$ cat src/rtl/edge_event_arbiter.sv
// Edge-event scheduler: per-channel edge capture, one pending event per channel,
// round-robin drain onto a single valid/ready port. Optional macro: EDGE_ARB_SYNC_EN.
module edge_event_arbiter #(
  parameter int N = 4,
  localparam int CW = (N > 2) ? $clog2(N) : 1
) (
  input  logic          clk,
  input  logic          rst,
  input  logic [N-1:0]  din,
  input  logic [N-1:0]  en_mask,
  input  logic [1:0]    edge_sel,
  output logic          evt_valid,
  input  logic          evt_ready,
  output logic [CW-1:0] evt_ch,
  output logic          evt_rise,
  output logic [N-1:0]  ovf,
  input  logic          ovf_clr
);

  // Handshake: an event transfers on a rising clk edge where evt_valid & evt_ready;
  // while evt_valid & ~evt_ready, evt_ch/evt_rise hold and no new grant is made.

  logic [N-1:0]  d;
  logic [N-1:0]  prev;
  logic [N-1:0]  pend;
  logic [N-1:0]  pend_dir;
  logic [CW-1:0] rr;

`ifdef EDGE_ARB_SYNC_EN
  logic [N-1:0] sync1;
  logic [N-1:0] sync2;

  always_ff @(posedge clk or negedge rst) begin
    if (!rst) begin
      sync1 <= '0;
      sync2 <= '0;
    end else begin
      sync1 <= din;
      sync2 <= sync1;
    end
  end

  assign d = sync2;
`else
  assign d = din;
`endif

  logic [N-1:0] rise;
  logic [N-1:0] fall;
  logic [N-1:0] qual;

  assign rise = ~prev & d;
  assign fall = prev & ~d;
  assign qual = en_mask & ((rise & {N{edge_sel[0]}}) | (fall & {N{edge_sel[1]}}));

  // Round-robin search starting at rr, wrapping N-1 -> 0.
  logic          any_pend;
  logic [CW-1:0] winner;

  always_comb begin
    int j;
    any_pend = 1'b0;
    winner   = '0;
    for (int k = 0; k < N; k++) begin
      j = int'(rr) + k;
      if (j >= N) j = j - N;
      if (!any_pend && pend[j]) begin
        any_pend = 1'b1;
        winner   = CW'(j);
      end
    end
  end

  logic          load;
  logic          grant;
  logic [N-1:0]  grant_vec;
  logic [CW-1:0] rr_next;

  assign load  = ~evt_valid | evt_ready;
  assign grant = load & any_pend;

  always_comb begin
    grant_vec = '0;
    if (grant) grant_vec[winner] = 1'b1;
    if (int'(winner) == N - 1) rr_next = '0;
    else                       rr_next = winner + CW'(1);
  end

  logic [N-1:0] pend_nxt;
  logic [N-1:0] dir_nxt;
  logic [N-1:0] ovf_set;

  // A granted channel may re-arm in the same cycle; otherwise a second edge overflows.
  always_comb begin
    pend_nxt = pend;
    dir_nxt  = pend_dir;
    ovf_set  = '0;
    for (int i = 0; i < N; i++) begin
      if (qual[i]) begin
        if (pend[i] && !grant_vec[i]) begin
          ovf_set[i] = 1'b1;
        end else begin
          pend_nxt[i] = 1'b1;
          dir_nxt[i]  = rise[i];
        end
      end else if (grant_vec[i]) begin
        pend_nxt[i] = 1'b0;
      end
    end
  end

  always_ff @(posedge clk or negedge rst) begin
    if (!rst) begin
      prev     <= '0;
      pend     <= '0;
      pend_dir <= '0;
      ovf      <= '0;
    end else begin
      prev     <= d;
      pend     <= pend_nxt;
      pend_dir <= dir_nxt;
      ovf      <= (ovf & ~{N{ovf_clr}}) | ovf_set;
    end
  end

  always_ff @(posedge clk or negedge rst) begin
    if (!rst) begin
      evt_valid <= 1'b0;
      evt_ch    <= '0;
      evt_rise  <= 1'b0;
      rr        <= '0;
    end else if (grant) begin
      evt_valid <= 1'b1;
      evt_ch    <= winner;
      evt_rise  <= pend_dir[winner];
      rr        <= rr_next;
    end else if (load) begin
      evt_valid <= 1'b0;
    end
  end

endmodule

$ cat config.mk
export PLATFORM = asap7
export DESIGN_NAME = edge_event_arbiter
export DESIGN_NICKNAME = d
export VERILOG_FILES = /design/src/rtl/edge_event_arbiter.sv
export SDC_FILE = /design/constraint.sdc
export NUM_CORES = 1
export LEC_CHECK = 0
export ABC_AREA = 1
export BUFFER_PORTS_ARGS = -buffer_cell BUFx2_ASAP7_75t_R
export CORE_ASPECT_RATIO = 0.6
export CORE_UTILIZATION = 30
export CORNER = WC
export DETAILED_ROUTE_END_ITERATION = 12
export GPL_ROUTABILITY_DRIVEN = 1
export PLACE_DENSITY = 0.6
export SETUP_SLACK_MARGIN = 20.0
export SLEW_MARGIN = 10
export SYNTH_ARGS = -nofsm -noshare
export SYNTH_HDL_FRONTEND = slang
export SYNTH_SLANG_ARGS = --single-unit
$ cat constraint.sdc
# times in ps, capacitances in fF
create_clock -name clk -period 496 [get_ports clk]
set_input_delay 24.8 -clock clk [delete_from_list [all_inputs] [get_ports clk]]
set_output_delay 24.8 -clock clk [all_outputs]
set_load 10 [all_outputs]
### After elaboration in Yosys (flattened, before gate mapping)

Cells that the tools add are included.

| cells by class | value |
|---|---|
| reductions and logical operators | 28 |
| muxes and demuxes | 52 |
| eq/ne operators | 5 |
| bitwise gates (word level) | 18 |
| $lt $le $gt $ge | 10 |
| add/sub/neg operators | 8 |

Operators by type and width:

| cell | number |
|---|---|
| $lt 32x4->1 const B | 4 |
| $mux 32 | 4 |
| $mux 1 | 36 |
| $and 4x4->4 | 6 |
| $reduce_and 2->1 | 8 |
| $not 4->4 | 3 |
| $sub 3x3->4 const B | 3 |
| $bmux 1 s2 | 5 |
| $mux 2 | 5 |
| $reduce_bool 2->1 | 5 |
| $ge 3x3->1 const B | 3 |
| $logic_and 1x1->1 | 8 |
| $ne 2x2->1 const B | 4 |
| $or 4x4->4 | 2 |
| $logic_not 1->1 | 7 |
| $add 2x2->3 const B | 2 |
| $not 1->1 | 5 |
| $mux 4 | 1 |
| $sub 2x3->4 const B | 1 |
| $add 2x1->3 const B | 1 |
| $ge 2x3->1 const B | 1 |
| $lt 2x3->1 const B | 1 |
| $add 2x1->2 const B | 1 |
| $demux 1 s2 | 1 |
| other kinds (4) | 4 |

| storage, ports and cells | value |
|---|---|
| register bits | 22 |
| output and inout bits | 8 |
| input port bits | 14 |

### Depth between registers and ports, before layout

Gate-level depths: netlist of run 1.

| logic depth | value |
|---|---|
| word-level depth | 25 |
| gate-level depth with buffers | 13 |
| depth with buffers taken out | 12 |

### Worst setup path before layout of run 1

No wires, ideal clock.

| path | value |
|---|---|
| path kind | register -> register |
| start point | register pend[3] |
| end point | register ovf[1] |
| library setup time | 39.6 ps |
| cell stages (with the launch flop) | 11 |
| path buffers | 0 |
| setup slack | -11.3 ps |
| arrival | 467.8 ps |
| data required time | 456.4 ps |
| cells stage by stage | DFFASRHQNx1 -> INVx1 -> NOR2x1 -> OAI21x1 -> NAND2x1 -> AND2x4 -> OAI21x1 -> NOR2x2 -> AOI21x1 -> INVx2 -> OAI22x1 |

| on the way | value |
|---|---|
| word-level cells in the longest chain between the ends | 23 |

RTL lines:

| what | line | RTL |
|---|---|---|
| start: declaration | 25 | `logic [N-1:0] pend;` |
| start signal: assignment | 120 | `pend <= pend_nxt;` |
| $bmux 1 s2 | 67 | `if (!any_pend && pend[j]) begin` |
| $mux 1 (not written as such) (2 in a row) | 67 |  |
| $mux 1 | 67 |  |
| $logic_not 1->1 | 67 |  |
| $logic_and 1x1->1 | 67 |  |
| $mux 1 | 67 |  |
| $logic_not 1->1 | 67 |  |
| $logic_and 1x1->1 | 67 |  |
| (+6 left out) | -- |  |
| $mux 1 (not written as such) | 84 | `if (grant) grant_vec[winner] = 1'b1;` |
| $demux 1 s2 | 84 |  |
| $mux 4 * | 84 |  |
| $logic_not 1->1 * | 100 | `if (pend[i] && !grant_vec[i]) begin` |
| $logic_and 1x1->1 * | 100 |  |
| $mux 1 * | 100 |  |
| $mux 1 * | 99 | `if (qual[i]) begin` |
| $or 4x4->4 * | 122 | `ovf <= (ovf & ~{N{ovf_clr}}) \| ovf_set;` |
| end signal: assignment | 122 |  |
| end: declaration | 16 | `output logic [N-1:0] ovf,` |

Every way passes the cells marked *; elsewhere a longest branch is shown, timed or not. The select of a mux whose other input is x is not followed.
A chain may end at the register's enable or synchronous reset.

### Final worst setup path of run 1

| path | value |
|---|---|
| start point | register rr[0] |
| end point | register pend_dir[3] |

| on the way | value |
|---|---|
| word-level cells in the longest chain between the ends | 24 |

RTL lines:

| what | line | RTL |
|---|---|---|
| start: declaration | 27 | `logic [CW-1:0] rr;` |
| start signal: assignment | 136 | `rr <= rr_next;` |
| branches (longest 19 deep; another with $sub 3x3->4) | -- |  |
| $mux 4 * | 84 |  |
| $logic_not 1->1 * | 100 |  |
| $logic_and 1x1->1 * | 100 |  |
| $not 1->1 (no line) * | -- |  |
| $reduce_and 2->1 (no line) * | -- |  |
| end signal: assignment | 121 | `pend_dir <= dir_nxt;` |
| end: declaration | 26 | `logic [N-1:0] pend_dir;` |

Mark *: on every way between the ends. The select of a mux whose other input is x is not followed.

==> impl_metrics.prom, run 1 <==
# TYPE chip_impl_metric gauge
chip_impl_info{name="status",value="finished clean"} 1
chip_impl_metric{name="starting_density_of_the_core",unit="%"} 31.33
chip_impl_metric{name="synth_sequential_area_ratio",unit="%"} 36.93
chip_impl_metric{name="drive_gt1_share",unit="%"} 40.44
chip_impl_metric{name="drt_pass_1_iters",unit=""} 2
chip_impl_metric{name="grt_remaining_overflow",unit=""} 0
chip_impl_metric{name="sequential_cell_area",unit="um^2"} 8.340
chip_impl_metric{name="leakage",unit="nW"} 304.7
chip_impl_metric{name="ant_nets",unit=""} 0
chip_impl_metric{name="m2_length",unit="um"} 231
chip_impl_metric{name="vias_in_the_first_global_route",unit=""} 1590
chip_impl_metric{name="routed_wl",unit="um"} 443
chip_impl_metric{name="slew_headroom",unit="%"} 51.20
chip_impl_metric{name="grt_first_pass_wirelength",unit="um"} 746
chip_impl_metric{name="layout.cells.non_filler",unit=""} 320
chip_impl_metric{name="drcViolationCount",unit=""} 0
chip_impl_metric{name="grt_start_max_net_pins",unit=""} 23
chip_impl_metric{name="m4RoutedLength",unit="um"} 34
chip_impl_metric{name="worst_skew_pair.late_latency",unit="ps"} 76
chip_impl_metric{name="cts_buffers",unit=""} 3
chip_impl_metric{name="grt_use_total",unit="%"} 5.046
chip_impl_metric{name="avgRoutedWirePerCell",unit="um"} 1.384
chip_impl_metric{name="place.gp.congestion",unit=""} 0.5483
chip_impl_metric{name="finalSetupViolCount",unit=""} 0
chip_impl_metric{name="place.detailed.hpwl",unit="um"} 362.5
chip_impl_metric{name="synth_cell_type_count",unit=""} 27
chip_impl_metric{name="placed_cell_area",unit="um^2"} 27.88
chip_impl_metric{name="cts-root-to-sink-buffers",unit=""} 2
chip_impl_metric{name="syn_inst",unit=""} 177
chip_impl_info{name="unrepaired_setup_endpoints_after_global_routing",value="true"} 1
chip_impl_metric{name="hold_viol_final",unit=""} 0
chip_impl_metric{name="timing.clock.skew",unit="ps"} 4.520
chip_impl_metric{name="die-height",unit="um"} 8.721
chip_impl_metric{name="die-area",unit="um^2"} 115.1
chip_impl_metric{name="worst_ep_required_time",unit="ps"} 544
chip_impl_metric{name="vias_per_cell",unit=""} 5.403
chip_impl_metric{name="period_minus_slack",unit="ps"} 489.3
chip_impl_metric{name="max_cap_viol_count",unit=""} 0
chip_impl_metric{name="cts-htree-levels",unit=""} 1
chip_impl_info{name="path_class",value="reg2reg"} 1
chip_impl_info{name="cts_tree",value="done"} 1
chip_impl_metric{name="timing_worst_slew_pin_value",unit="ps"} 156.2
chip_impl_metric{name="fin_ws",unit="ps"} 6.719
chip_impl_metric{name="avgSynthCellArea",unit="um^2"} 0.1276
chip_impl_metric{name="place.port_buffers",unit=""} 21
chip_impl_metric{name="fin_nets",unit=""} 287
chip_impl_metric{name="mappedNetlistArea",unit="um^2"} 22.58
chip_impl_info{name="ys.flop_type",value="DFFASRHQNx1"} 1
chip_impl_metric{name="clock.fmax",unit="MHz"} 2044
chip_impl_metric{name="fin_crit_sh",unit="%"} 98.65
chip_impl_metric{name="design_area",unit="um^2"} 31.48
chip_impl_metric{name="drt_iter0_drc",unit=""} 18
chip_impl_metric{name="core_area",unit="um^2"} 72.08
chip_impl_metric{name="arrival",unit="ps"} 538
chip_impl_metric{name="timing.critical_path.fanout_max",unit=""} 7
chip_impl_info{name="worstHoldPathType",value="in2reg"} 1
chip_impl_metric{name="std_cell_rows",unit=""} 24
chip_impl_metric{name="ys_async_sr_fraction",unit="%"} 100.0
chip_impl_metric{name="multi_input_area",unit="um^2"} 12.57
chip_impl_info{name="cts_root_buffer",value="BUFx4"} 1
chip_impl_metric{name="powerDensity",unit="mW/mm^2"} 12930
chip_impl_info{name="setup.worst_path.end_class",value="register"} 1
chip_impl_metric{name="vdd.ir_drop.worst",unit="mV"} 5.762
chip_impl_metric{name="die_width",unit="um"} 13.20
chip_impl_metric{name="final-max-slew-violation-count",unit=""} 0
chip_impl_metric{name="layout.filler_cells",unit=""} 382
chip_impl_metric{name="layout-area-overhead-vs-synth",unit="%"} 39.38
chip_impl_info{name="worstSetupStartpointType",value="register"} 1
chip_impl_metric{name="cts_sinks",unit=""} 22
chip_impl_metric{name="antenna_cells_inserted",unit=""} 0
chip_impl_metric{name="synth.ff_latch_count",unit=""} 22
chip_impl_metric{name="clkTransAtPathRegs",unit="ps"} 37
chip_impl_metric{name="route.m3.wl",unit="um"} 168
chip_impl_metric{name="top_level_ports",unit=""} 22
chip_impl_metric{name="worst_hold_slack",unit="ps"} 3.555
chip_impl_metric{name="dp.cells",unit=""} 287
chip_impl_metric{name="synth.yosys.warnings",unit=""} 1
chip_impl_metric{name="vias",unit=""} 1729
chip_impl_metric{name="pre_cts_slack",unit="ps"} -13.00
routing by layer:
metal	vias to the layer above	share of wire [%]	GRT usage [%]
M1	714	-	-
M2	924	52	14.18
M3	80	38	8.000
M4	11	7.7	1.803
M5	0	1.8	0.6980
M6	0	0	0
M7	-	0	0
power breakdown:
group	internal, mW	switching, mW	total, mW
Combinational	0.133	0.178	0.311
Sequential	0.0589	0.0111	0.0701
Clock	0.0139	0.0124	0.0263
Total	0.205	0.201	0.407
logic make-up (layout without fill, tap and decap cells):
kind of cell    Yosys count  in the layout  synth area share (%)
xor+xnor                  2              2                 1.485
other cells               1             22                0.1937
flops                    22             22                 36.93
compound gates           41             41                 21.11
buf+inv                  40            114                 9.619
simple gates             71             71                 30.66
registers in the layout (all words and copies together) (netlist names):
name / cells
evt_ch: 2
evt_valid: 1
pend_dir: 4
prev: 4
rr: 2
ovf: 4
pend: 4
evt_rise: 1
through the flow:
step / power, mW / setup TNS, ps / utilization [%]
floorplan: 0.2809 / -5.546 / -
finish: 0.4071 / 0 / 43.67
global placement: 0.3342 / -10.27 / 38.67
global route: 0.4256 / -40.16 / 43.67
detailed placement: 0.3356 / -18.16 / 38.67
CTS: 0.4028 / 0 / 43.35
worst paths after layout:
path                           start           to  slack [ps]  cells past startpoint
max in group asynchronous        rst       ovf[2]         443                      3
hold / removal             evt_ready    evt_valid           4                      4
setup reg to reg               rr[0]  pend_dir[3]           7                     12
hold reg to reg               ovf[2]       ovf[2]          81                      1
setup / recovery               rr[0]  pend_dir[3]           7                     12
min in group asynchronous        rst    evt_valid           8                      3
cell usage in the layout (no fill, tap or decap), types with 3 or more instances in the layout:
| master | netlist | layout |
|---|---|---|
| AND2x2 | 4 | 4 |
| NAND3x1 | 4 | 3 |
| AO21x1 | 3 | 3 |
| OAI22x1 | 4 | 4 |
| BUFx3 | 1 | 11 |
| BUFx2 | 0 | 57 |
| INVx1 | 34 | 31 |
| TIEHIx1 | 1 | 22 |
| OR3x1 | 5 | 5 |
| DFFASRHQNx1 | 22 | 22 |
| OA21x2 | 7 | 7 |
| NAND2x1 | 34 | 30 |
| BUFx4 | 0 | 3 |
| NOR2x2 | 1 | 4 |
| OAI21x1 | 20 | 20 |
| NOR2x1 | 14 | 11 |
| BUFx6f | 1 | 4 |
| INVx2 | 2 | 4 |
| AOI21x1 | 5 | 5 |
| NAND2x2 | 3 | 7 |
cells in the mapped netlist (2+ instances only):
master | count | area share (%)
AND2x2 | 4 | 1.5
AND2x4 | 2 | 1.3
AND3x1 | 2 | 0.77
AO21x1 | 3 | 1.2
AOI21x1 | 5 | 2.6
AOI22x1 | 2 | 1.3
DFFASRHQNx1 | 22 | 37
INVx1 | 34 | 6.6
INVx2 | 2 | 0.52
NAND2x1 | 34 | 13
NAND2x2 | 3 | 1.9
NAND3x1 | 4 | 2.8
NOR2x1 | 14 | 5.4
OA21x2 | 7 | 3.2
OAI21x1 | 20 | 10
OAI22x1 | 4 | 2.6
OR3x1 | 5 | 1.9
critical path, stage by stage (launching register included):
cell and delay, ps:
DFFASRHQNx1 97, BUFx6f 43, BUFx12f 31, AND2x4 29, OAI21x1 28, NAND2x1 24, AND2x4 33, OAI21x1 42
NOR2x2 42, BUFx3 38, AOI21x1 19, OAI21x1 19, OAI21x1 14
layout make-up:
| type | instances | share of cell area [%] |
|---|---|---|
| Inverter | 37 | 5.604 |
| Tap cell | 48 | 4.447 |
| Sequential cell | 22 | 26.49 |
| Clock buffer | 4 | 1.528 |
| Timing Repair Buffer | 73 | 18.94 |
| Tie cell | 22 | 3.057 |
| Multi-Input combinational cell | 114 | 39.93 |
repair_timing:
| item | in CTS | in global routing |
|---|---|---|
| pin swaps | 27 | 9 |
| endpoints found under the hold margin | 33 | 0 |
| hold buffers | 15 | 0 |
| setup endpoints to repair | 15 | 16 |
| setup buffers | 14 | 0 |
| resized for setup | 16 | 5 |
Note: power is estimated with default switching activity, not from simulation.
==> run 2, diff against run 1 <==
--- a/config.mk
+++ b/config.mk
@@ -12,6 +12,7 @@
 export CORNER = WC
 export DETAILED_ROUTE_END_ITERATION = 12
 export GPL_ROUTABILITY_DRIVEN = 1
+export MAX_ROUTING_LAYER = M5
 export PLACE_DENSITY = 0.6
 export SETUP_SLACK_MARGIN = 20.0
 export SLEW_MARGIN = 10
==> run 2 against run 1 <==
The run now ends with negative setup slack unresolved. Combinational power grew 5%. Register-to-register slack lost 7 ps. Routed wire length is 1.8% higher. Core utilization up 0.36 points. Critical path type unchanged. Critical endpoint unchanged. Largest power group unchanged. Highest routed layer unchanged.
==> impl_metrics.prom, run 2 (synthesis results as in run 1) <==
# TYPE chip_impl_metric gauge
chip_impl_metric{name="grt_first_pass_wirelength",unit="um"} 752
chip_impl_metric{name="top_level_ports",unit=""} 22
chip_impl_info{name="unrepaired_setup_endpoints_after_global_routing",value="true"} 1
chip_impl_metric{name="place.port_buffers",unit=""} 21
chip_impl_metric{name="drive_gt1_share",unit="%"} 42.49
chip_impl_metric{name="timing_worst_slew_pin_value",unit="ps"} 157.2
chip_impl_info{name="worstSetupStartpointType",value="register"} 1
chip_impl_metric{name="cts-htree-levels",unit=""} 1
chip_impl_metric{name="drcViolationCount",unit=""} 0
chip_impl_metric{name="starting_density_of_the_core",unit="%"} 31.33
chip_impl_metric{name="cts_buffers",unit=""} 3
chip_impl_metric{name="fin_nets",unit=""} 289
chip_impl_info{name="gr-max-usage-layer",value="M2"} 1
chip_impl_metric{name="fin_ws",unit="ps"} -0.1711
chip_impl_info{name="worstHoldPathType",value="in2reg"} 1
chip_impl_metric{name="cts-root-to-sink-buffers",unit=""} 2
chip_impl_metric{name="layout.cells.non_filler",unit=""} 321
chip_impl_metric{name="sequential_cell_area",unit="um^2"} 8.340
chip_impl_metric{name="placed_cell_area",unit="um^2"} 27.88
chip_impl_metric{name="fin_tns_setup",unit="ps"} -0.1711
chip_impl_metric{name="final-max-slew-violation-count",unit=""} 0
chip_impl_info{name="critPathMostFrequentCell",value="OAI21x1"} 1
chip_impl_info{name="setup.worst_path.end_class",value="register"} 1
chip_impl_metric{name="period_minus_slack",unit="ps"} 496.2
chip_impl_metric{name="vias",unit=""} 1734
chip_impl_metric{name="clock.fmax",unit="MHz"} 2015
chip_impl_metric{name="design_area",unit="um^2"} 31.74
chip_impl_metric{name="antenna_cells_inserted",unit=""} 0
chip_impl_info{name="path_class",value="reg2reg"} 1
chip_impl_metric{name="clkTransAtPathRegs",unit="ps"} 35
chip_impl_metric{name="grtUsagem3",unit="%"} 7.837
chip_impl_metric{name="core_area",unit="um^2"} 72.08
chip_impl_metric{name="die-height",unit="um"} 8.721
chip_impl_metric{name="std_cell_rows",unit=""} 24
chip_impl_metric{name="vias_in_the_first_global_route",unit=""} 1618
chip_impl_metric{name="multi_input_area",unit="um^2"} 12.92
chip_impl_metric{name="grt_start_max_net_pins",unit=""} 23
chip_impl_info{name="cts_root_buffer",value="BUFx4"} 1
chip_impl_info{name="mostFrequentLayoutCell",value="BUFx2"} 1
chip_impl_metric{name="hold_viol_final",unit=""} 0
chip_impl_metric{name="layout.filler_cells",unit=""} 386
chip_impl_metric{name="vdd.ir_drop.worst",unit="mV"} 6.588
chip_impl_metric{name="routed_wl",unit="um"} 451
chip_impl_info{name="highest_count_cells_in_the_layout_ignoring_fill_and_taps",value="BUFx2, INVx1, NAND2x1, DFFASRHQNx1, TIEHIx1"} 1
chip_impl_info{name="critical_path.slowest_cell",value="DFFASRHQNx1"} 1
chip_impl_metric{name="avgRoutedWirePerCell",unit="um"} 1.405
chip_impl_info{name="cts_tree",value="done"} 1
chip_impl_metric{name="finalSetupViolCount",unit=""} 1
chip_impl_metric{name="place.gp.congestion",unit=""} 0.6198
chip_impl_metric{name="fin_crit_sh",unit="%"} 100.0
chip_impl_metric{name="timing.clock.skew",unit="ps"} 4.577
chip_impl_metric{name="worst_ep_required_time",unit="ps"} 544
chip_impl_metric{name="powerDensity",unit="mW/mm^2"} 13090
chip_impl_metric{name="m4_usage",unit="%"} 1.667
chip_impl_metric{name="global_route.usage.m2",unit="%"} 14.46
chip_impl_metric{name="arrival",unit="ps"} 544
chip_impl_metric{name="layout-area-overhead-vs-synth",unit="%"} 40.55
chip_impl_info{name="violations",value="negative setup slack"} 1
chip_impl_metric{name="max_cap_viol_count",unit=""} 0
chip_impl_metric{name="leakage",unit="nW"} 306.2
chip_impl_metric{name="ant_nets",unit=""} 0
chip_impl_info{name="status",value="finished with violations"} 1
chip_impl_metric{name="cts_sinks",unit=""} 22
chip_impl_metric{name="slew_headroom",unit="%"} 50.88
chip_impl_metric{name="finalPower",unit="uW"} 415.4
chip_impl_metric{name="place.detailed.hpwl",unit="um"} 351.8
chip_impl_metric{name="slowest_delay",unit="ps"} 106
chip_impl_metric{name="die-area",unit="um^2"} 115.1
chip_impl_metric{name="vias_per_cell",unit=""} 5.402
chip_impl_metric{name="grt_remaining_overflow",unit=""} 0
chip_impl_info{name="worstPathCellList",value="BUFx6f -> BUFx6f -> AND2x4 -> OAI21x1 -> NAND2x1 -> AND2x4 -> OAI21x1 -> NOR2x2 -> BUFx3 -> AOI21x1 -> OAI21x1 -> OAI21x1"} 1
chip_impl_metric{name="drt_iter0_drc",unit=""} 17
chip_impl_metric{name="dp.cells",unit=""} 287
chip_impl_metric{name="die_width",unit="um"} 13.20
chip_impl_metric{name="drt_pass_1_iters",unit=""} 4
chip_impl_metric{name="timing.critical_path.fanout_max",unit=""} 5
chip_impl_metric{name="worst_skew_pair.late_latency",unit="ps"} 75
chip_impl_metric{name="grt_use_total",unit="%"} 6.472
run 2: cell types whose count changed in the layout (fill, tap and decap cells not counted), sizes merged:
cell / change
BUF: +1
run 2: what timing repair did:
| action | 4_1_cts | 5_1_grt |
|---|---|---|
| cloned | 1 | 0 |
| pin swaps | 29 | 22 |
| setup buffers | 15 | 2 |
| setup endpoints to repair | 15 | 16 |
| hold buffers | 13 | 0 |
| gates resized for setup | 19 | 13 |
| hold endpoints to repair | 33 | 0 |
run 2: layout make-up:
type	instances	area share (%)
Tap cell	48	4.410
Clock buffer	3	0.9646
Timing Repair Buffer	75	19.11
Tie cell	22	3.032
Inverter	37	5.512
Sequential cell	22	26.27
Multi-Input combinational cell	114	40.70
run 2: final timing paths:
path                       startpoint          end  slack [ps]  cells past startpoint
max                             rr[0]  pend_dir[3]        -0.2                     12
min                        en_mask[1]  pend_dir[1]           3                      4
max reg2reg                     rr[0]  pend_dir[3]        -0.2                     12
min reg2reg                    ovf[2]       ovf[2]          81                      1
max in group asynchronous         rst       ovf[2]         441                      3
min in group asynchronous         rst    evt_valid          11                      3
run 2: worst max-delay path, delay by kind of cell (launching register included):
kind | cells | cell delay [ps]
compound gates | 5 | 121
buf+inv | 3 | 109
simple gates | 4 | 131
flops | 1 | 106
run 2: through the flow:
step           hold slack [ps]  setup slack (ps)  utilization (%)
2_1_floorplan           -3.448            -5.546                -
3_3_place_gp             36.59            -6.196            38.67
3_5_place_dp             37.54            -10.97            38.67
4_1_cts                  2.464             1.881            42.88
5_1_grt                  2.308            -19.85            44.03
6_report                 2.551           -0.1711            44.03
run 2: per-layer routing:
| metal | vias up | wire, um |
|---|---|---|
| M1 | 717 | - |
| M7 | - | 0 |
| M6 | 0 | 0 |
| M4 | 10 | 30 |
| M5 | 0 | 5 |
| M3 | 70 | 185 |
| M2 | 937 | 230 |
run 2: power breakdown:
group          total, mW  switching (mW)  internal [mW]
Clock             0.0204          0.0118        0.00860
Combinational      0.325           0.184          0.140
Sequential        0.0704          0.0113         0.0590
Total              0.415           0.207          0.208
==> run 3, diff against run 2 <==
--- a/config.mk
+++ b/config.mk
@@ -10,6 +10,7 @@
 export CORE_ASPECT_RATIO = 0.6
 export CORE_UTILIZATION = 30
 export CORNER = WC
+export CTS_BUF_LIST = BUFx16f_ASAP7_75t_R
 export DETAILED_ROUTE_END_ITERATION = 12
 export GPL_ROUTABILITY_DRIVEN = 1
 export MAX_ROUTING_LAYER = M5
==> run 3 against run 2 <==
The run ends with negative hold slack unresolved. Critical endpoint unchanged. Hold slack got worse by 3.0 ps. Non-clock buffer count is 11 lower. Largest cell class unchanged. Count of clock-buffer cells in the layout did not move. Clock skew is 2.1 ps lower. Largest power group unchanged.
==> impl_metrics.prom, run 3 (synthesis results as in run 1) <==
# TYPE chip_impl_metric gauge
chip_impl_metric{name="place.gp.congestion",unit=""} 0.6198
chip_impl_info{name="status",value="finished with violations"} 1
chip_impl_info{name="worstPathCellList",value="BUFx6f -> BUFx6f -> AND2x4 -> OAI21x1 -> NAND2x1 -> AND2x4 -> OAI21x1 -> NOR2x2 -> BUFx3 -> AOI21x1 -> OAI21x1 -> OAI21x1"} 1
chip_impl_metric{name="fin_nets",unit=""} 278
chip_impl_metric{name="worstRegToRegCells",unit=""} 12
chip_impl_metric{name="drt_pass_1_iters",unit=""} 4
chip_impl_metric{name="cts_sinks",unit=""} 22
chip_impl_metric{name="core_area",unit="um^2"} 72.08
chip_impl_metric{name="vias",unit=""} 1682
chip_impl_metric{name="avgRoutedWirePerCell",unit="um"} 1.423
chip_impl_metric{name="leakage",unit="nW"} 305.2
chip_impl_info{name="worst_r2r_start",value="rr[0]"} 1
chip_impl_metric{name="powerDensity",unit="mW/mm^2"} 13720
chip_impl_metric{name="grt_first_pass_wirelength",unit="um"} 748
chip_impl_metric{name="fin_ws",unit="ps"} 0.9520
chip_impl_metric{name="grt_start_max_net_pins",unit=""} 23
chip_impl_metric{name="drt_iter0_drc",unit=""} 30
chip_impl_metric{name="antenna_cells_inserted",unit=""} 0
chip_impl_info{name="critical_path.reg2reg.endpoint",value="pend_dir[3]"} 1
chip_impl_metric{name="die-height",unit="um"} 8.721
chip_impl_metric{name="timing.clock.skew",unit="ps"} 2.467
chip_impl_metric{name="layout.cells.non_filler",unit=""} 310
chip_impl_metric{name="routed_wl",unit="um"} 441
chip_impl_metric{name="place.detailed.hpwl",unit="um"} 351.8
chip_impl_metric{name="starting_density_of_the_core",unit="%"} 31.33
chip_impl_info{name="worstHoldPathType",value="in2async"} 1
chip_impl_metric{name="arrival",unit="ps"} 512
chip_impl_info{name="setup.worst_path.end_class",value="register"} 1
chip_impl_metric{name="ant_nets",unit=""} 0
chip_impl_metric{name="top_level_ports",unit=""} 22
chip_impl_metric{name="cts-htree-levels",unit=""} 1
chip_impl_metric{name="vias_in_the_first_global_route",unit=""} 1571
chip_impl_metric{name="cts-root-to-sink-buffers",unit=""} 2
chip_impl_metric{name="std_cell_rows",unit=""} 24
chip_impl_metric{name="pre_cts_slack",unit="ps"} -10.97
chip_impl_info{name="mostFrequentLayoutCell",value="BUFx2"} 1
chip_impl_info{name="critPathMostFrequentCell",value="OAI21x1"} 1
chip_impl_metric{name="worst_skew_pair.late_latency",unit="ps"} 51
chip_impl_metric{name="die_width",unit="um"} 13.20
chip_impl_metric{name="grt_use_total",unit="%"} 6.504
chip_impl_metric{name="worst_ep_required_time",unit="ps"} 513
chip_impl_metric{name="max_cap_viol_count",unit=""} 0
chip_impl_metric{name="clkTransAtPathRegs",unit="ps"} 15
chip_impl_info{name="unrepaired_setup_endpoints_after_global_routing",value="true"} 1
chip_impl_metric{name="utilization",unit="%"} 43.26
chip_impl_metric{name="fin_crit_sh",unit="%"} 99.81
chip_impl_info{name="violations",value="negative hold slack"} 1
chip_impl_metric{name="drcViolationCount",unit=""} 0
chip_impl_metric{name="place.port_buffers",unit=""} 21
chip_impl_info{name="cts_root_buffer",value="BUFx16f"} 1
chip_impl_metric{name="die-area",unit="um^2"} 115.1
chip_impl_metric{name="dp.cells",unit=""} 287
chip_impl_metric{name="fin_tns_setup",unit="ps"} 0
chip_impl_metric{name="clock.fmax",unit="MHz"} 2020
chip_impl_metric{name="drive_gt1_share",unit="%"} 38.17
chip_impl_metric{name="worst-r2r-setup-slack",unit="ps"} 1
chip_impl_metric{name="period_minus_slack",unit="ps"} 495.0
chip_impl_metric{name="timing.critical_path.fanout_max",unit=""} 5
chip_impl_metric{name="placed_cell_area",unit="um^2"} 27.88
chip_impl_metric{name="finalSetupViolCount",unit=""} 0
chip_impl_info{name="highest_count_cells_in_the_layout_ignoring_fill_and_taps",value="BUFx2, INVx1, NAND2x1, DFFASRHQNx1, TIEHIx1"} 1
chip_impl_metric{name="layout-area-overhead-vs-synth",unit="%"} 38.09
chip_impl_metric{name="grt_remaining_overflow",unit=""} 0
chip_impl_metric{name="timing_worst_slew_pin_value",unit="ps"} 157.5
chip_impl_metric{name="cts_buffers",unit=""} 3
chip_impl_metric{name="worst_hold_slack",unit="ps"} -0.4350
chip_impl_metric{name="slew_headroom",unit="%"} 50.78
chip_impl_metric{name="hold_viol_final",unit=""} 1
chip_impl_info{name="path_class",value="reg2reg"} 1
chip_impl_info{name="cts_tree",value="done"} 1
chip_impl_metric{name="vdd.ir_drop.worst",unit="mV"} 6.525
chip_impl_metric{name="final-max-slew-violation-count",unit=""} 0
chip_impl_metric{name="vias_per_cell",unit=""} 5.426
chip_impl_info{name="critical_path.slowest_cell",value="DFFASRHQNx1"} 1
chip_impl_info{name="worstSetupStartpointType",value="register"} 1
chip_impl_metric{name="slowest_delay",unit="ps"} 100
chip_impl_metric{name="design_area",unit="um^2"} 31.19
[run 3: cell types whose count changed in the layout (fill, tap and decap cells not counted)]
cell     delta
BUFx2       -7
NAND2x1     +4
NAND2x2     -4
BUFx16f     +3
BUFx3       -3
BUFx4       -3
BUFx6f      -1
NOR2x1      +1
NOR2x2      -1
[run 3: worst max path at each step]
stage                      from     endpoint  slack [ps]  depth (start not counted)
after CTS                 rr[0]     evt_rise           3                         12
after floorplan           rr[0]       ovf[1]          -6                         11
after global routing      rr[0]     evt_rise         -20                         12
final                     rr[0]  pend_dir[3]           1                         12
after detailed placement  rr[0]     evt_rise         -11                         12
after global placement    rr[0]     evt_rise          -6                         12
[run 3: critical path, delay by kind of cell, from the launching register on]
kind	cells	cell delay (ps)
AO/OA/AOI/OAI	5	120
buffers and inverters	3	110
flip-flops	1	100
AND/OR/NAND/NOR	4	130
[run 3: per-stage QoR]
stage / total power [mW] / hold slack [ps]
5_1_grt: 0.4468 / 4.494
3_5_place_dp: 0.3345 / 37.54
3_3_place_gp: 0.3341 / 36.59
6_report: 0.4279 / -0.4350
2_1_floorplan: 0.2809 / -3.448
4_1_cts: 0.4236 / 1.653
[run 3: power breakdown]
| part | leakage [nW] | internal [mW] | switching [mW] | total [mW] |
|---|---|---|---|---|
| registers | 51.6 | 0.0595 | 0.0140 | 0.0735 |
| logic | 232 | 0.132 | 0.175 | 0.307 |
| clock network | 21.2 | 0.0327 | 0.0146 | 0.0473 |
[run 3: repair_timing]
item	4_1_cts	5_1_grt
resized for setup	19	5
pin swaps	28	7
setup endpoints to repair	15	16
hold buffers	4	0
hold endpoints to repair	4	0
cloned	1	0
setup buffers	15	0
[run 3: final cells by class]
class                      count  area (um^2)
tap                           48        1.400
clock buffer                   3       0.9623
tie                           22       0.9623
timing repair buffer          64        5.147
inverter                      37        1.750
fill                         383        40.90
sequential                    22        8.340
multi-input combinational    114        12.63
[run 3: layer usage]
metal	routed length [um]	share of wire [%]	vias to the layer above	GRT usage, %
M7	0	0	-	-
M1	-	-	694	-
M5	7	1.6	0	0.5143
M3	171	39	71	7.755
M4	32	7.3	10	1.735
M6	0	0	0	-
M2	229	52	907	14.52
